==> config.mk <==
export PLATFORM = ihp-sg13g2
export DESIGN_NAME = multicycle_control
export DESIGN_NICKNAME = d
export VERILOG_FILES = /design/src/rtl/mips_ctrl_pkg.sv /design/src/rtl/mc_decode.sv /design/src/rtl/multicycle_control.sv
export SDC_FILE = /design/constraint.sdc
export NUM_CORES = 1
export LEC_CHECK = 0
export BUFFER_PORTS_ARGS = -buffer_cell sg13g2_buf_1
export CAP_MARGIN = 20
export CORE_ASPECT_RATIO = 1.75
export CORE_UTILIZATION = 35
export DETAILED_ROUTE_END_ITERATION = 16
export PLACE_DENSITY = 0.59
export SYNTH_ARGS = -nofsm -noshare
export SYNTH_HDL_FRONTEND = slang
export SYNTH_SLANG_ARGS = --single-unit
==> constraint.sdc <==
create_clock -name clk -period 1.35 [get_ports clk]
set_clock_uncertainty 0.1 [all_clocks]
set_input_delay 0.135 -clock clk [delete_from_list [all_inputs] [get_ports clk]]
set_output_delay 0.135 -clock clk [all_outputs]
set_load 0.01 [all_outputs]
==> src/rtl/mips_ctrl_pkg.sv <==
// Shared encodings for the multicycle MIPS-subset controller: FSM states,
// instruction classes, opcode/funct constants and datapath select codes.
package mips_ctrl_pkg;

   typedef enum logic [2:0] {
      S_FETCH  = 3'd0,
      S_DECODE = 3'd1,
      S_EXEC   = 3'd2,
      S_MEM    = 3'd3,
      S_WB     = 3'd4,
      S_DIVW   = 3'd5,
      S_TRAP   = 3'd6
   } state_t;

   typedef enum logic [3:0] {
      C_ILL, C_ALU_R, C_ALU_I, C_LW, C_SW, C_BR, C_BRL,
      C_J, C_JAL, C_JR, C_JALR, C_DIV, C_MFHL
   } iclass_t;

   localparam logic [5:0] OP_RTYPE    = 6'b000000;
   localparam logic [5:0] OP_REGIMM   = 6'b000001;
   localparam logic [5:0] OP_J        = 6'b000010;
   localparam logic [5:0] OP_JAL      = 6'b000011;
   localparam logic [5:0] OP_BEQ      = 6'b000100;
   localparam logic [5:0] OP_BNE      = 6'b000101;
   localparam logic [5:0] OP_ADDI     = 6'b001000;
   localparam logic [5:0] OP_ANDI     = 6'b001100;
   localparam logic [5:0] OP_ORI      = 6'b001101;
   localparam logic [5:0] OP_XORI     = 6'b001110;
   localparam logic [5:0] OP_SPECIAL2 = 6'b011100;
   localparam logic [5:0] OP_LW       = 6'b100011;
   localparam logic [5:0] OP_SW       = 6'b101011;

   localparam logic [5:0] F_MUL  = 6'b000010;
   localparam logic [5:0] F_JR   = 6'b001000;
   localparam logic [5:0] F_JALR = 6'b001001;
   localparam logic [5:0] F_MFHI = 6'b010000;
   localparam logic [5:0] F_MFLO = 6'b010010;
   localparam logic [5:0] F_DIV  = 6'b011010;
   localparam logic [5:0] F_ADD  = 6'b100000;
   localparam logic [5:0] F_SUB  = 6'b100010;
   localparam logic [5:0] F_AND  = 6'b100100;
   localparam logic [5:0] F_OR   = 6'b100101;
   localparam logic [5:0] F_XOR  = 6'b100110;
   localparam logic [5:0] F_NOR  = 6'b100111;
   localparam logic [5:0] F_SLT  = 6'b101010;

   localparam logic [4:0] RT_BGEZ   = 5'b00001;
   localparam logic [4:0] RT_BGEZAL = 5'b10001;

   localparam logic [1:0] PC_BRANCH = 2'b00;
   localparam logic [1:0] PC_JUMP   = 2'b01;
   localparam logic [1:0] PC_RS     = 2'b10;
   localparam logic [1:0] PC_PLUS1  = 2'b11;

   localparam logic [1:0] RD_RT = 2'd0;
   localparam logic [1:0] RD_RD = 2'd1;
   localparam logic [1:0] RD_RA = 2'd2;

   localparam logic [1:0] WB_ALU  = 2'b00;
   localparam logic [1:0] WB_MEM  = 2'b01;
   localparam logic [1:0] WB_RA   = 2'b10;
   localparam logic [1:0] WB_HILO = 2'b11;

   localparam logic [2:0] ALU_ADD    = 3'b000;
   localparam logic [2:0] ALU_SUB    = 3'b001;
   localparam logic [2:0] ALU_AND    = 3'b010;
   localparam logic [2:0] ALU_OR     = 3'b100;
   localparam logic [2:0] ALU_XOR    = 3'b101;
   localparam logic [2:0] ALU_RTYPE  = 3'b110;
   localparam logic [2:0] ALU_REGIMM = 3'b111;

   function automatic logic is_link(iclass_t c);
      return (c == C_BRL) || (c == C_JAL) || (c == C_JALR);
   endfunction

endpackage

==> src/rtl/mc_decode.sv <==
// Combinational instruction classifier: maps IR fields to an instruction
// class plus the static ALU/register-destination fields used in EXEC.
module mc_decode
   import mips_ctrl_pkg::*;
(
   input  logic [5:0] opcode,
   input  logic [5:0] funct,
   input  logic [4:0] rt,
   output iclass_t    cls,
   output logic [2:0] op_alu,
   output logic       orig_alu,
   output logic       equal,
   output logic [1:0] reg_dst
);

   always_comb begin
      cls      = C_ILL;
      op_alu   = ALU_ADD;
      orig_alu = 1'b0;
      equal    = 1'b1;
      reg_dst  = RD_RT;
      case (opcode)
         OP_RTYPE: begin
            op_alu  = ALU_RTYPE;
            reg_dst = RD_RD;
            case (funct)
               F_ADD, F_SUB, F_AND, F_OR,
               F_XOR, F_NOR, F_SLT:  cls = C_ALU_R;
               F_JR:                 cls = C_JR;
               F_JALR: begin
                  cls     = C_JALR;
                  reg_dst = RD_RA;
               end
               F_MFHI, F_MFLO:       cls = C_MFHL;
               F_DIV:                cls = C_DIV;
               default:              cls = C_ILL;
            endcase
         end
         OP_SPECIAL2: begin
            op_alu  = ALU_RTYPE;
            reg_dst = RD_RD;
            cls     = (funct == F_MUL) ? C_ALU_R : C_ILL;
         end
         OP_REGIMM: begin
            op_alu = ALU_REGIMM;
            if (rt == RT_BGEZ) begin
               cls = C_BR;
            end else if (rt == RT_BGEZAL) begin
               cls     = C_BRL;
               reg_dst = RD_RA;
            end
         end
         OP_J:   cls = C_J;
         OP_JAL: begin
            cls     = C_JAL;
            reg_dst = RD_RA;
         end
         OP_BEQ: begin
            cls    = C_BR;
            op_alu = ALU_SUB;
         end
         OP_BNE: begin
            cls    = C_BR;
            op_alu = ALU_SUB;
            equal  = 1'b0;
         end
         OP_ADDI, OP_ANDI, OP_ORI, OP_XORI: begin
            cls      = C_ALU_I;
            orig_alu = 1'b1;
            op_alu   = (opcode == OP_ANDI) ? ALU_AND :
                       (opcode == OP_ORI)  ? ALU_OR  :
                       (opcode == OP_XORI) ? ALU_XOR : ALU_ADD;
         end
         OP_LW: begin
            cls      = C_LW;
            orig_alu = 1'b1;
         end
         OP_SW: begin
            cls      = C_SW;
            orig_alu = 1'b1;
         end
         default: cls = C_ILL;
      endcase
   end

endmodule

==> src/rtl/multicycle_control.sv <==
// Multicycle MIPS-subset control FSM with memory handshake and divide wait.
//   state  | meaning
//   FETCH  | instruction read until mem_ready, then latch IR and PC+1
//   DECODE | classify IR; illegal goes to TRAP (or back to FETCH)
//   EXEC   | ALU op; branches/jumps resolve here and return to FETCH
//   MEM    | data read/write held until mem_ready
//   WB     | single-cycle register file write
//   DIVW   | divider busy countdown, HI/LO write at terminal count
//   TRAP   | illegal instruction, held until reset
module multicycle_control
   import mips_ctrl_pkg::*;
#(
   parameter int DIV_CYCLES      = 32,
   parameter bit TRAP_ON_ILLEGAL = 1'b1
) (
   input  logic       clk,
   input  logic       rst,
   input  logic [5:0] opcode,
   input  logic [5:0] funct,
   input  logic [4:0] rt,
   input  logic       mem_ready,
   input  logic       cond,
   output logic [1:0] pc_src,
   output logic [1:0] reg_dst,
   output logic [1:0] wb_sel,
   output logic [2:0] op_alu,
   output logic       orig_alu,
   output logic       equal,
   output logic       pc_we,
   output logic       ir_we,
   output logic       reg_we,
   output logic       mem_read,
   output logic       mem_write,
   output logic       div_start,
   output logic       hilo_we,
   output logic       illegal,
   output logic [2:0] state
);

   localparam logic [5:0] DIV_LOAD = 6'(DIV_CYCLES - 1);

   state_t     state_q, state_d;
   logic [5:0] cnt_q, cnt_d;

   iclass_t    cls;
   logic [2:0] dec_op_alu;
   logic       dec_orig_alu;
   logic       dec_equal;
   logic [1:0] dec_reg_dst;

   mc_decode u_decode (
      .opcode   (opcode),
      .funct    (funct),
      .rt       (rt),
      .cls      (cls),
      .op_alu   (dec_op_alu),
      .orig_alu (dec_orig_alu),
      .equal    (dec_equal),
      .reg_dst  (dec_reg_dst)
   );

   always_ff @(posedge clk or posedge rst) begin
      if (rst) begin
         state_q <= S_FETCH;
         cnt_q   <= '0;
      end else begin
         state_q <= state_d;
         cnt_q   <= cnt_d;
      end
   end

   // Reset gates everything to idle so FETCH's read strobe stays low in reset.
   always_comb begin
      state_d   = state_q;
      cnt_d     = cnt_q;
      pc_src    = PC_PLUS1;
      reg_dst   = RD_RT;
      wb_sel    = WB_ALU;
      op_alu    = ALU_ADD;
      orig_alu  = 1'b0;
      equal     = 1'b1;
      pc_we     = 1'b0;
      ir_we     = 1'b0;
      reg_we    = 1'b0;
      mem_read  = 1'b0;
      mem_write = 1'b0;
      div_start = 1'b0;
      hilo_we   = 1'b0;
      illegal   = 1'b0;
      if (!rst) begin
         case (state_q)
            S_FETCH: begin
               mem_read = 1'b1;
               if (mem_ready) begin
                  ir_we   = 1'b1;
                  pc_we   = 1'b1;
                  state_d = S_DECODE;
               end
            end
            S_DECODE: begin
               if (cls == C_ILL) state_d = TRAP_ON_ILLEGAL ? S_TRAP : S_FETCH;
               else              state_d = S_EXEC;
            end
            S_EXEC: begin
               op_alu   = dec_op_alu;
               orig_alu = dec_orig_alu;
               equal    = dec_equal;
               reg_dst  = dec_reg_dst;
               state_d  = S_WB;
               if (is_link(cls)) begin
                  reg_we = 1'b1;
                  wb_sel = WB_RA;
               end
               case (cls)
                  C_BR, C_BRL: begin
                     pc_src  = PC_BRANCH;
                     pc_we   = ~(cond ^ dec_equal);
                     state_d = S_FETCH;
                  end
                  C_J, C_JAL: begin
                     pc_src  = PC_JUMP;
                     pc_we   = 1'b1;
                     state_d = S_FETCH;
                  end
                  C_JR, C_JALR: begin
                     pc_src  = PC_RS;
                     pc_we   = 1'b1;
                     state_d = S_FETCH;
                  end
                  C_LW, C_SW: state_d = S_MEM;
                  C_DIV: begin
                     div_start = 1'b1;
                     cnt_d     = DIV_LOAD;
                     state_d   = S_DIVW;
                  end
                  default: state_d = S_WB;
               endcase
            end
            S_MEM: begin
               mem_read  = (cls == C_LW);
               mem_write = (cls != C_LW);
               if (mem_ready) state_d = (cls == C_LW) ? S_WB : S_FETCH;
            end
            S_WB: begin
               reg_we  = 1'b1;
               wb_sel  = (cls == C_LW)   ? WB_MEM :
                         (cls == C_MFHL) ? WB_HILO : WB_ALU;
               reg_dst = (cls == C_ALU_R || cls == C_MFHL) ? RD_RD : RD_RT;
               state_d = S_FETCH;
            end
            S_DIVW: begin
               if (cnt_q == 6'd0) begin
                  hilo_we = 1'b1;
                  state_d = S_FETCH;
               end else begin
                  cnt_d = cnt_q - 6'd1;
               end
            end
            S_TRAP:  illegal = 1'b1;
            default: state_d = S_FETCH;
         endcase
      end
   end

   assign state = state_q;

endmodule

==> ihp-sg13g2_excerpts/config.mk <==
# Some lines of ihp-sg13g2/config.mk
# A value set with ?= is a default, which the design's own settings replace.
export DONT_USE_CELLS += \
sg13g2_lgcp_1 \
sg13g2_sighold \
sg13g2_slgcp_1 \
sg13g2_dfrbp_2
export MIN_ROUTING_LAYER    ?= Metal2
export MAX_ROUTING_LAYER    ?= Metal5
==> ihp-sg13g2_excerpts/tech.lef <==
# Some lines of ihp-sg13g2/lef/sg13g2_tech.lef
LAYER Metal1
  TYPE ROUTING ;
  DIRECTION HORIZONTAL ;
  PITCH 0.42 ;
  WIDTH 0.16 ;
END Metal1
LAYER Metal2
  TYPE ROUTING ;
  DIRECTION VERTICAL ;
  PITCH 0.48 ;
  WIDTH 0.20 ;
END Metal2
LAYER Metal3
  TYPE ROUTING ;
  DIRECTION HORIZONTAL ;
  PITCH 0.42 ;
  WIDTH 0.20 ;
END Metal3
LAYER Metal4
  TYPE ROUTING ;
  DIRECTION VERTICAL ;
  PITCH 0.48 ;
  WIDTH 0.20 ;
END Metal4
LAYER Metal5
  TYPE ROUTING ;
  DIRECTION HORIZONTAL ;
  PITCH 0.42 ;
  WIDTH 0.20 ;
END Metal5
# Some lines of ihp-sg13g2/lef/sg13g2_stdcell.lef
SITE CoreSite
  CLASS CORE ;
  SIZE 0.48 BY 3.78 ;
END CoreSite
==> ihp-sg13g2_excerpts/setRC.tcl <==
# Some lines of ihp-sg13g2/setRC.tcl
# Resistance in kohm and capacitance in pF, per um of wire. Final timing uses extracted values instead.
set_layer_rc -layer Metal2 -resistance 2.53519E-03 -capacitance 1.69121E-04
set_layer_rc -layer Metal3 -resistance 1.54329E-03 -capacitance 1.82832E-04
set_layer_rc -layer Metal4 -resistance 6.31424E-04 -capacitance 1.66454E-04
set_layer_rc -layer Metal5 -resistance 6.84051E-04 -capacitance 8.57431E-05
set_wire_rc -signal -resistance 2.07259E-03 -capacitance 1.73072E-04
set_wire_rc -clock -resistance 2.48603E-03 -capacitance 1.44812E-04
==> ihp-sg13g2_excerpts/cells.lib <==
/* An excerpt, not the whole library; the values are those that the flow read. Cells: for some kinds
   of gate, the type with the most instances after synthesis (run 1). It also covers part of the
   worst setup path after layout (run 1). Some of that path's arcs have their delay table, in full.
   Further tables are examples, with their first few index points only. Other cells, attributes and
   tables are omitted. */
/* ihp-sg13g2/lib/sg13g2_stdcell_typ_1p20V_25C.lib */
library (sg13g2_stdcell_typ_1p20V_25C) {
  delay_model : table_lookup;
  capacitive_load_unit (1,pf);
  leakage_power_unit : "1pW";
  time_unit : "1ns";
  voltage_unit : "1V";
  input_threshold_pct_fall : 50;
  input_threshold_pct_rise : 50;
  nom_temperature : 25;
  nom_voltage : 1.2;
  output_threshold_pct_fall : 50;
  output_threshold_pct_rise : 50;
  slew_lower_threshold_pct_fall : 20;
  slew_lower_threshold_pct_rise : 20;
  slew_upper_threshold_pct_fall : 80;
  slew_upper_threshold_pct_rise : 80;
  operating_conditions (sg13g2_stdcell_typ_1p20V_25C) {
    process : 1;
    temperature : 25;
    voltage : 1.2;
  }
  power_lut_template (POWER_7x7ds1) {
    variable_1 : input_transition_time;
    variable_2 : total_output_net_capacitance;
  }
  lu_table_template (TIMING_DELAY_7x7ds1) {
    variable_1 : input_net_transition;
    variable_2 : total_output_net_capacitance;
  }
  cell (sg13g2_inv_1) {
    area : 5.4432;
    cell_leakage_power : 63.0032;
    pin (Y) {
      direction : "output";
      function : "!(A)";
      max_capacitance : 0.3;
    }
    pin (A) {
      direction : "input";
      capacitance : 0.00286745;
    }
  }
  cell (sg13g2_nor2_1) {
    area : 7.2576;
    cell_leakage_power : 82.9235;
    pin (Y) {
      direction : "output";
      function : "!(A+B)";
      max_capacitance : 0.3;
      internal_power () {
        related_pin : "B";
        rise_power (POWER_7x7ds1) {
          index_1 ("0.0186, 0.0966, 0.174");
          index_2 ("0.001, 0.0234");
          values ( \
            "0.00214703, 0.00254861", \
            "0.00206685, 0.00230515", \
            "0.00221496, 0.00228389" \
          );
        }
      }
    }
    pin (A) {
      direction : "input";
      capacitance : 0.00304068;
    }
    pin (B) {
      direction : "input";
      capacitance : 0.00291906;
    }
  }
  cell (sg13g2_nor3_2) {
    area : 16.3296;
    pin (Y) {
      direction : "output";
      function : "!(A+B+C)";
      max_capacitance : 0.6;
      timing () {
        related_pin : "B";
        timing_sense : negative_unate;
        timing_type : combinational;
        cell_rise (TIMING_DELAY_7x7ds1) {
          index_1 ("0.0186, 0.0966, 0.174, 0.3294, 0.6408, 1.263, 2.5074");
          index_2 ("0.001, 0.0468, 0.078, 0.1296, 0.216, 0.36, 0.6");
          values ( \
            "0.0646975, 0.269395, 0.406645, 0.633352, 1.01275, 1.64505, 2.69874", \
            "0.0892436, 0.298488, 0.43628, 0.663492, 1.04352, 1.67575, 2.72967", \
            "0.103805, 0.324675, 0.46273, 0.689967, 1.07028, 1.70316, 2.75697", \
            "0.121817, 0.374676, 0.516109, 0.744561, 1.12484, 1.75806, 2.81241", \
            "0.144463, 0.459076, 0.61494, 0.853322, 1.23753, 1.87139, 2.92623", \
            "0.178861, 0.584793, 0.771326, 1.04058, 1.44919, 2.09473, 3.1501", \
            "0.233236, 0.762208, 1.00207, 1.33103, 1.8054, 2.50736, 3.5984" \
          );
        }
      }
    }
    pin (A) {
      direction : "input";
      capacitance : 0.00575969;
    }
    pin (B) {
      direction : "input";
      capacitance : 0.0057518;
    }
    pin (C) {
      direction : "input";
      capacitance : 0.00557185;
    }
  }
  cell (sg13g2_o21ai_1) {
    area : 9.072;
    cell_leakage_power : 126.64;
    pin (Y) {
      direction : "output";
      function : "!((A1+A2)*B1)";
      max_capacitance : 0.3;
      internal_power () {
        related_pin : "B1";
        rise_power (POWER_7x7ds1) {
          index_1 ("0.0186, 0.0966");
          index_2 ("0.001, 0.0234");
          values ( \
            "0.00172614, 0.00224959", \
            "0.00156982, 0.00200902" \
          );
        }
      }
    }
    pin (A1) {
      direction : "input";
      capacitance : 0.00337155;
    }
    pin (A2) {
      direction : "input";
      capacitance : 0.0033406;
    }
    pin (B1) {
      direction : "input";
      capacitance : 0.00320963;
    }
  }
  cell (sg13g2_or4_1) {
    area : 14.5152;
    pin (X) {
      direction : "output";
      function : "(A+B+C+D)";
      max_capacitance : 0.3;
      timing () {
        related_pin : "A";
        timing_sense : positive_unate;
        timing_type : combinational;
        cell_fall (TIMING_DELAY_7x7ds1) {
          index_1 ("0.0186, 0.0966, 0.174, 0.3294, 0.6408, 1.263, 2.5074");
          index_2 ("0.001, 0.0234, 0.039, 0.0648, 0.108, 0.18, 0.3");
          values ( \
            "0.186325, 0.273292, 0.314355, 0.376627, 0.47518, 0.635858, 0.90263", \
            "0.21251, 0.299456, 0.341238, 0.403, 0.501472, 0.662333, 0.928837", \
            "0.231399, 0.318971, 0.360401, 0.422785, 0.520952, 0.681753, 0.948369", \
            "0.259576, 0.349301, 0.391453, 0.454151, 0.552887, 0.713769, 0.980452", \
            "0.297874, 0.392412, 0.436033, 0.500334, 0.599201, 0.760749, 1.0277", \
            "0.342544, 0.448359, 0.494647, 0.560988, 0.661532, 0.823234, 1.09098", \
            "0.390952, 0.517973, 0.570618, 0.642783, 0.748923, 0.912335, 1.18113" \
          );
        }
      }
    }
    pin (A) {
      direction : "input";
      capacitance : 0.00258785;
    }
    pin (B) {
      direction : "input";
      capacitance : 0.00249715;
    }
    pin (C) {
      direction : "input";
      capacitance : 0.00246439;
    }
    pin (D) {
      direction : "input";
      capacitance : 0.00238229;
    }
  }
}
# Cells and area after synthesis (run 1), for the excerpt's cell types
# synth_cells_by_type
cell,n,area_um2
nor2_1,27,196.0
o21ai_1,20,181.4
inv_1,20,108.9
nor3_2,2,32.7
or4_1,2,29.0
other types (27),153,1901.2
total,224,2449.2

# Worst setup path after layout (run 1), arc by arc
# Extracted parasitics: loads include the wires, and delays are computed at the effective capacitance, not at the whole load.
# layout_path_start
path_kind,input -> output
input_arrival_ns,0.1350
# layout_arcs
cell,arc,edges,wire_delay_in_ns,in_slew_ns,load_pF,arc_delay_ns,out_arrival_ns
buf_16,A to X,fall to fall,0.0004,0.0007,0.0196,0.0579,0.1932
or4_1,A to X,fall to fall,0.0004,0.0190,0.0176,0.2505,0.4441
nor3_2,C to Y,fall to rise,0.0003,0.0906,0.0140,0.1279,0.5724
nand4_1,A to Y,rise to fall,0.0001,0.1263,0.0063,0.1355,0.7080
and4_2,A to X,fall to fall,0.0001,0.1157,0.0206,0.1508,0.8589
buf_1,A to X,fall to fall,0.0003,0.0487,0.0049,0.0751,0.9342
buf_2,A to X,fall to fall,0.0001,0.0258,0.0103,0.0768,1.0112
nor3_2,B to Y,fall to rise,0.0001,0.0284,0.0110,0.1124,1.1236
buf_2,A to X,rise to rise,0.0001,0.1045,0.0083,0.1073,1.2311
buf_2,A to X,rise to rise,0.0001,0.0318,0.0125,0.0800,1.3111
# layout_capture
arrival_time_ns,1.3113
required_time_ns,1.1150
slack_ns,-0.1963

==> results.toml, run 1 <==
[run_status]
status = "complete, but fails checks"
violations = "negative setup slack"

[finish]
antenna_cells = 0
fillCellCount = 435
final_cell_mix = "103 x buf_1, 25 x nor2_1, 24 x buf_2, 20 x o21ai_1, 20 x inv_1"
stdcell_count = 352
final_common_cell = "buf_1"
finalNetCount = 374
drive_gt1_frac = 0.1705
fin_util = 0.5548
final_area_um2 = 3692
area_delta_synth_final_pct = 50.74

[pwr]
switching_share = 0.3659
ir_drop_mv = 1.762
switchingPower_w = 0.0004718
p_leak_nw = 195.2
pwr-share-comb = 0.481
pwr-share-clk = 0.115
internal-power_w = 0.0008175
powerDensity_nw_per_um2 = 349.2
seqPwrFrac = 0.404

[critical_path]
cp_cell_sequence = "buf_16 -> or4_1 -> nor3_2 -> nand4_1 -> and4_2 -> buf_1 -> buf_2 -> nor3_2 -> buf_2 -> buf_2"
max_stage_delay_ps = 250
crit_arrival_ps = 1310
start_kind = "input port"
cp_top_family = "simple AND/OR/NAND/NOR gates"
cp-startpoint = "opcode[3]"
crit_required_ps = 1120
critPathBufInv = 5
r2r_start = "cnt_q[3]"
worstPathMaxFanout = 5
slowest_stage = "or4_1"
endpoint_kind = "primary output"
crit_type = "in2out"
cp_common_cell = "buf_2"

[detailed_routing]
vias = 2000
finalWirelength_um = 7085
ant_nets = 0
drt-pass1-iter-count = 4
routedWlPerCell_um = 20.13
via_per_inst = 5.682
drc_errors = 0
first_iter_violations = 163

[timing]
drv_fanout = 0
max-slew-margin-rel = 0.9168
rsz0062_at_grt = "yes"
post-route-period-util = 1.145
tightest_slew_ps = 208.6
setup_viol = 14
finalSetupTns_ps = -1292
max_freq_mhz = 646.7
timing.final.crit_period_ps = 1546
slew_violations = 0
final_hold_viol_count = 0
finalWorstSetupSlack_ps = -196.3

[global_routing]
first_global_vias = 1866
antenna_found_initial = 0
metal2_usage = 0.2068
metal3_usage = 0.07447
grt_max_degree = 9
use_metal4 = 0.005976
track_usage = 0.06808
gr-total-overflow = 0
grt_most_used_layer = "Metal2"
grt_pass1_wl_um = 11080

[yosys]
ys_warn_count = 1
syn_nets = 245
netlist_instances = 224
syn_area_per_cell_um2 = 10.94
syn_area_um2 = 2449
yosysSeqAreaShare = 0.1800
synth_seq_cells = 9
synth_cell_types = 32
synth_ff_type = "dfrbpq_1"

[placed_design]
io_buffer_count = 42
gp_congestion = 0.5125
placed_cells = 337
place_ws_ps = -236.9
place_area_um2 = 3257
dp_hpwl_um = 5930

[floorplanning]
die_w_um = 98.24
core-area_um2 = 6655
die_area_um2 = 14310
rows = 28
tap_cells = 0
io_pins = 43
die_y_um = 145.7
initial_core_util = 0.3680

[job]
maxCapViolCount = 0

[clock_network]
hold_buffers = 0
cts-root-buf = "buf_4"
cts.sinks = 9
clock_latency_ps = 170
htreeDepth = 1
ctsLongestPathBuffers = 2
cts_tree = "built"
clk_pin_slew_ps = 40
cts_buffers = 3

[worst_hold_path]
hold_start = "cnt_q[5]"
hold_path.class = "reg2reg"
registers in the layout, indices dropped and copies added, names as in the netlist:
| register | cells |
|---|---|
| cnt_q | 6 |
| state | 3 |
worst register-to-register path, stage by stage (launching register included):
cell and delay [ps]:
dfrbpq_1 210, nor4_2 160, nand3b_1 130, nand3_1 70
a22oi_1 70, or2_1 160, o21ai_1 140, nand3_1 80
synthesized netlist by cell type, drive strengths merged (2+ instances only):
cell    number  area share
nand2b      10       0.037
nor4         9       0.040
nand4        3       0.013
nor2b        6       0.022
buf         14       0.056
or2          8       0.030
dfrbpq       9        0.18
and2         4       0.015
nand2       12       0.036
nand3b       3       0.016
nor2        28       0.084
and3         3       0.016
or4          2       0.012
a21oi       11       0.043
xor2         2       0.012
a221oi       6       0.036
a21o         4       0.021
xnor2        2       0.012
inv         20       0.044
nand3        9       0.033
and4         2       0.012
a22oi        7       0.031
or3          4       0.021
nor3        25       0.099
o21ai       20       0.074
cell type report:
cell class / count / area (um2) / area share
Clock buffer: 3 / 43.55 / 0.01179
Clock inverter: 1 / 5.443 / 0.001474
Sequential cell: 9 / 444.5 / 0.1204
Timing Repair Buffer: 138 / 1223 / 0.3312
Inverter: 20 / 110.7 / 0.02998
Multi-Input combinational cell: 181 / 1865 / 0.5052
routing by layer:
layer,vias to the layer above,part of all wire,routed length (um)
Metal2,879,0.61,4341
Metal4,0,0.060,426
Metal5,-,0,0
Metal1,1057,-,-
Metal3,64,0.33,2316
repair_timing:
action | in CTS | in global routing
endpoints found under the setup margin | 18 | 23
setup buffers | 7 | 7
pin swaps | 12 | 22
gates resized for setup | 23 | 35
hold endpoints to repair | 0 | 0
cells by family after synthesis:
| kind of cell | synth area share |
|---|---|
| DFF | 0.1800 |
| AOI/OAI and AO/OA | 0.2044 |
| muxes | 0.007408 |
| and+or+nand+nor | 0.4845 |
| buffers and inverters | 0.1000 |
| xor gates and xnor gates | 0.02371 |
metrics by stage:
| step | hold WS (ps) | power, W |
|---|---|---|
| final | 182.9 | 0.001290 |
| after global routing | 204.0 | 0.001383 |
| after CTS | 186.3 | 0.001250 |
| after detailed placement | 173.7 | 0.001081 |
| after global placement | 180.0 | 0.001074 |
| after floorplan | 158.9 | 0.0008556 |
power groups by stage:
| stage | clock network (W) | registers [W] | logic [W] |
|---|---|---|---|
| floorplan | 0 | 0.000503 | 0.000352 |
| global placement | 0 | 0.000515 | 0.000559 |
| detailed placement | 0 | 0.000517 | 0.000564 |
| CTS | 0.000151 | 0.000513 | 0.000585 |
| global route | 0.000160 | 0.000532 | 0.000691 |
| finish | 0.000149 | 0.000521 | 0.000620 |
final timing paths:
| check | to | slack, ps | depth (start not counted) |
|---|---|---|---|
| max | div_start | -200 | 10 |
| min | cnt_q[5] | 180 | 2 |
| max reg2reg | state[2] | 100 | 7 |
| min reg2reg | cnt_q[5] | 180 | 2 |
| max in group asynchronous | cnt_q[0] | 510 | 5 |
| min in group asynchronous | cnt_q[3] | 400 | 4 |
(Power assumes the default switching activity.)
==> run 2: changes to the inputs <==
--- a/config.mk
+++ b/config.mk
@@ -9,6 +9,7 @@
 export CAP_MARGIN = 20
 export CORE_ASPECT_RATIO = 1.75
 export CORE_UTILIZATION = 35
+export CTS_BUF_LIST = sg13g2_buf_8
 export DETAILED_ROUTE_END_ITERATION = 16
 export PLACE_DENSITY = 0.59
 export SYNTH_ARGS = -nofsm -noshare
==> results.toml, run 2 (same netlist as run 1, synthesis figures left out) <==
[run_status]
status = "complete, but fails checks"
violations = "negative setup slack"

[finish]
regMostFlops = "cnt_q"
fin_util = 0.5589
final_common_cell = "buf_1"
largest_reg_flops = 6
area_delta_synth_final_pct = 51.85
final_cell_mix = "108 x buf_1, 25 x nor2_1, 21 x buf_2, 20 x o21ai_1, 20 x inv_1"
stdcell_count = 354
finalNetCount = 376
antenna_cells = 0
drive_gt1_frac = 0.1497

[timing]
final_hold_viol_count = 0
max_freq_mhz = 650.7
post-route-period-util = 1.138
setup_viol = 15
finalWorstSetupSlack_ps = -186.8
rsz0062_at_grt = "yes"
slew_violations = 0
max-slew-margin-rel = 0.9173
drv_fanout = 0
timing.final.crit_period_ps = 1537
tightest_slew_ps = 207.3

[global_routing]
track_usage = 0.06815
grt_max_degree = 9
first_global_vias = 1863
antenna_found_initial = 0
grt_pass1_wl_um = 11080
gr-total-overflow = 0

[critical_path]
r2r_cells = 7
start_kind = "input port"
crit_arrival_ps = 1300
crit_required_ps = 1120
endpoint_kind = "primary output"
rr_endpoint = "state[2]"
r2r_setup_slack_ps = 90
crit_type = "in2out"
worstPathMaxFanout = 5
cp-startpoint = "opcode[3]"
r2r_start = "cnt_q[3]"

[detailed_routing]
vias = 2008
finalWirelength_um = 7062
first_iter_violations = 198
drc_errors = 0
ant_nets = 0
routedWlPerCell_um = 19.95
drt-pass1-iter-count = 4
via_per_inst = 5.672

[worst_hold_path]
hold_start = "cnt_q[5]"
min_to = "cnt_q[5]"
holdPathStages = 2
hold_path.class = "reg2reg"

[floorplanning]
rows = 28
die_w_um = 98.24
core-area_um2 = 6655
io_pins = 43
die_y_um = 145.7
tap_cells = 0
die_area_um2 = 14310
initial_core_util = 0.3680

[placed_design]
place_ws_ps = -236.9
gp_congestion = 0.5125
placed_cells = 337
io_buffer_count = 42
dp_hpwl_um = 5930

[clock_network]
cts-root-buf = "buf_8"
cts_buffers = 3
cts.sinks = 9
cts_tree = "built"
htreeDepth = 1
ctsLongestPathBuffers = 2
hold_buffers = 0
clk_pin_slew_ps = 20
clock_latency_ps = 120

[pwr]
ir_drop_mv = 1.559
totalPowerFinal_w = 0.001372
powerDensity_nw_per_um2 = 368.8
p_leak_nw = 194.7

[job]
maxCapViolCount = 0
run 2: cell types whose count changed in the layout (fill, tap and decap cells not counted), sizes merged:
cell and delta:
buf +2
run 2: what timing repair did:
action,CTS,global route
endpoints found under the setup margin,17,24
setup buffers,6,10
resized for setup,23,29
pin swaps,11,22
run 2: worst max-delay path, cell delays in order:
cell and delay, ps:
buf_16 60, or4_1 250, nor3_2 130, nand4_1 140, and4_2 150, mux2_1 150, a221oi_1 150, inv_1 50
buf_2 90
run 2: layout make-up:
type / count / area (um2)
Inverter: 20 / 110.7
Multi-Input combinational cell: 181 / 1851
Fill cell: 430 / 2936
Clock inverter: 1 / 5.443
Timing Repair Buffer: 140 / 1241
Sequential cell: 9 / 440.9
Clock buffer: 3 / 70.76
run 2: power by group:
group / switching, W / total (W) / internal (W)
combinational: 0.000348 / 0.000615 / 0.000267
sequential: 0.0000580 / 0.000517 / 0.000459
clock: 0.0000737 / 0.000239 / 0.000166
run 2: per-layer routing:
layer   up-vias  wire (um)  track usage
Metal1     1059          -            -
Metal2      875       4326       0.2065
Metal3       72       2285      0.07499
Metal4        2        446     0.005976
Metal5        -          3            0
run 2: through the flow:
step	hold slack (ps)	TNS, ps	area, um2
2_1_floorplan	158.9	-171.9	2449
3_3_place_gp	180.0	-3324	3257
3_5_place_dp	173.7	-3232	3257
4_1_cts	182.2	-1645	3453
5_1_grt	199.4	-2740	3720
6_report	181.5	-1519	3720
run 2: worst max path at each step:
| stage | end | depth (start not counted) |
|---|---|---|
| after floorplan | cnt_q[1] | 9 |
| after global placement | pc_src[0] | 9 |
| after detailed placement | pc_src[0] | 9 |
| after CTS | pc_src[0] | 9 |
| after global routing | pc_src[0] | 10 |
| final | pc_src[0] | 9 |
==> run 3: changes to the inputs <==
--- a/config.mk
+++ b/config.mk
@@ -11,7 +11,7 @@
 export CORE_UTILIZATION = 35
 export CTS_BUF_LIST = sg13g2_buf_8
 export DETAILED_ROUTE_END_ITERATION = 16
-export PLACE_DENSITY = 0.59
+export PLACE_DENSITY = 0.57
 export SYNTH_ARGS = -nofsm -noshare
 export SYNTH_HDL_FRONTEND = slang
 export SYNTH_SLANG_ARGS = --single-unit
==> constraint.sdc (replaced) <==
create_clock -name clk -period 1.87 [get_ports clk]
set_clock_uncertainty 0.1 [all_clocks]
set_input_delay 0.187 -clock clk [delete_from_list [all_inputs] [get_ports clk]]
set_output_delay 0.187 -clock clk [all_outputs]
set_load 0.01 [all_outputs]
==> results.toml, run 3 (same netlist as run 1, synthesis figures left out) <==
[timing]
slew_violations = 0
final_hold_viol_count = 0
drv_fanout = 0
rsz0062_at_grt = "yes"
setup_viol = 0
finalWorstSetupSlack_ps = 108.2
post-route-period-util = 0.9421
max_freq_mhz = 567.6
max-slew-margin-rel = 0.8896
finalSetupTns_ps = 0
tightest_slew_ps = 276.9
timing.final.crit_period_ps = 1762

[pwr]
p_leak_nw = 237.5
seqPwrFrac = 0.421
ir_drop_mv = 2.276
internal-power_w = 0.0005848
powerDensity_nw_per_um2 = 317.8
pwr-share-comb = 0.385
switchingPower_w = 0.0003221
pwr-share-clk = 0.194
switching_share = 0.3551

[clock_network]
clock_latency_ps = 130
cts_tree = "built"
cts.sinks = 9
ctsLongestPathBuffers = 2
clk_pin_slew_ps = 30
htreeDepth = 1
cts_buffers = 3
cts-root-buf = "buf_8"

[floorplanning]
tap_cells = 0
rows = 28
die_w_um = 98.24
io_pins = 43
core-area_um2 = 6655
initial_core_util = 0.3680
die_area_um2 = 14310
die_y_um = 145.7

[finish]
final_cell_mix = "59 x buf_1, 27 x nor2_1, 22 x nor3_1, 21 x inv_1, 20 x o21ai_1"
final_common_cell = "buf_1"
fillCellCount = 473
drive_gt1_frac = 0.04348
regMostFlops = "cnt_q"
area_delta_synth_final_pct = 16.52
finalNetCount = 298
antenna_cells = 0
largest_reg_flops = 6
multi_input_area_um2 = 1773
seq_area_um2 = 440.9

[critical_path]
r2r_start = "cnt_q[1]"
start_kind = "input port"
rr_endpoint = "state[2]"
endpoint_kind = "primary output"
r2r_setup_slack_ps = 420
worstPathMaxFanout = 7
crit_required_ps = 1580
crit_arrival_ps = 1470
crit_type = "in2out"
r2r_cells = 7

[run_status]
status = "complete, no violations"

[detailed_routing]
drt-pass1-iter-count = 4
first_iter_violations = 165
finalWirelength_um = 6289
drc_errors = 0
via_per_inst = 6.141
ant_nets = 0
routedWlPerCell_um = 22.79
vias = 1695

[placed_design]
place_ws_ps = 62.09
gp_congestion = 0.4968
dp_hpwl_um = 5339
io_buffer_count = 42

[global_routing]
first_global_vias = 1649
grt_max_degree = 9
grt_pass1_wl_um = 10140
gr-total-overflow = 0
track_usage = 0.06403
antenna_found_initial = 0

[worst_hold_path]
hold_start = "cnt_q[5]"
holdPathStages = 2
hold_path.class = "reg2reg"
min_to = "cnt_q[5]"

[job]
maxCapViolCount = 0
[run 3: cell count changes in the layout (fill, tap and decap cells not counted), moves of 3 or more]
cell / before / now
nor4_2: 3 / 0
buf_8: 8 / 3
nor4_1: 6 / 9
buf_4: 4 / 0
buf_1: 108 / 59
nor3_2: 7 / 3
nor3_1: 18 / 22
buf_2: 21 / 3
[run 3: critical path, stage by stage]
cell and delay, ps:
buf_1 110, or4_1 270, nor3_2 140, and4_1 220, inv_1 70, mux2_1 170, a221oi_1 160, inv_1 50
buf_1 90
[run 3: power by group through the flow]
stage          Clock (W)  Sequential (W)  Combinational (W)
5_1_grt         0.000185        0.000391           0.000394
3_5_place_dp           0        0.000384           0.000348
3_3_place_gp           0        0.000385           0.000347
6_report        0.000176        0.000382           0.000349
2_1_floorplan          0        0.000363           0.000254
4_1_cts         0.000177        0.000382           0.000350
[run 3: final cells by class]
cell class                      instances  share of cell area
Multi-Input combinational cell        181              0.6211
Clock inverter                          1            0.001907
Clock buffer                            3             0.02479
Inverter                               20             0.03814
Timing Repair Buffer                   62              0.1596
Sequential cell                         9              0.1545
[run 3: how the worst max path moves through the flow]
stage | start | endpoint | slack (ps) | cells past startpoint
after floorplan | opcode[2] | pc_src[0] | 370 | 9
after global placement | opcode[5] | reg_dst[0] | 60 | 9
after detailed placement | opcode[5] | pc_src[0] | 60 | 9
after CTS | opcode[5] | pc_src[0] | 60 | 9
after global routing | opcode[3] | reg_dst[0] | -6 | 9
final | opcode[3] | pc_src[0] | 110 | 9
[run 3: repair_timing]
item	CTS	global route
setup buffers	0	1
setup endpoints to repair	0	3
hold buffers	0	0
gates resized for setup	0	3
[run 3: metal layers]
metal,track usage,wire length (um)
Metal5,0,0
Metal4,0.005976,367
Metal3,0.07055,2060
Metal2,0.1936,3861
[run 3: metrics by stage]
stage	instances	area [um2]	utilization	hold WS [ps]	total power (W)
CTS	275	2836	0.4261	183.0	0.0009091
detailed placement	271	2760	0.4147	172.7	0.0007318
floorplan	224	2449	-	158.9	0.0006177
global route	276	2854	0.4288	221.4	0.0009702
global placement	271	2760	0.4147	188.6	0.0007320
finish	276	2854	0.4288	189.2	0.0009071
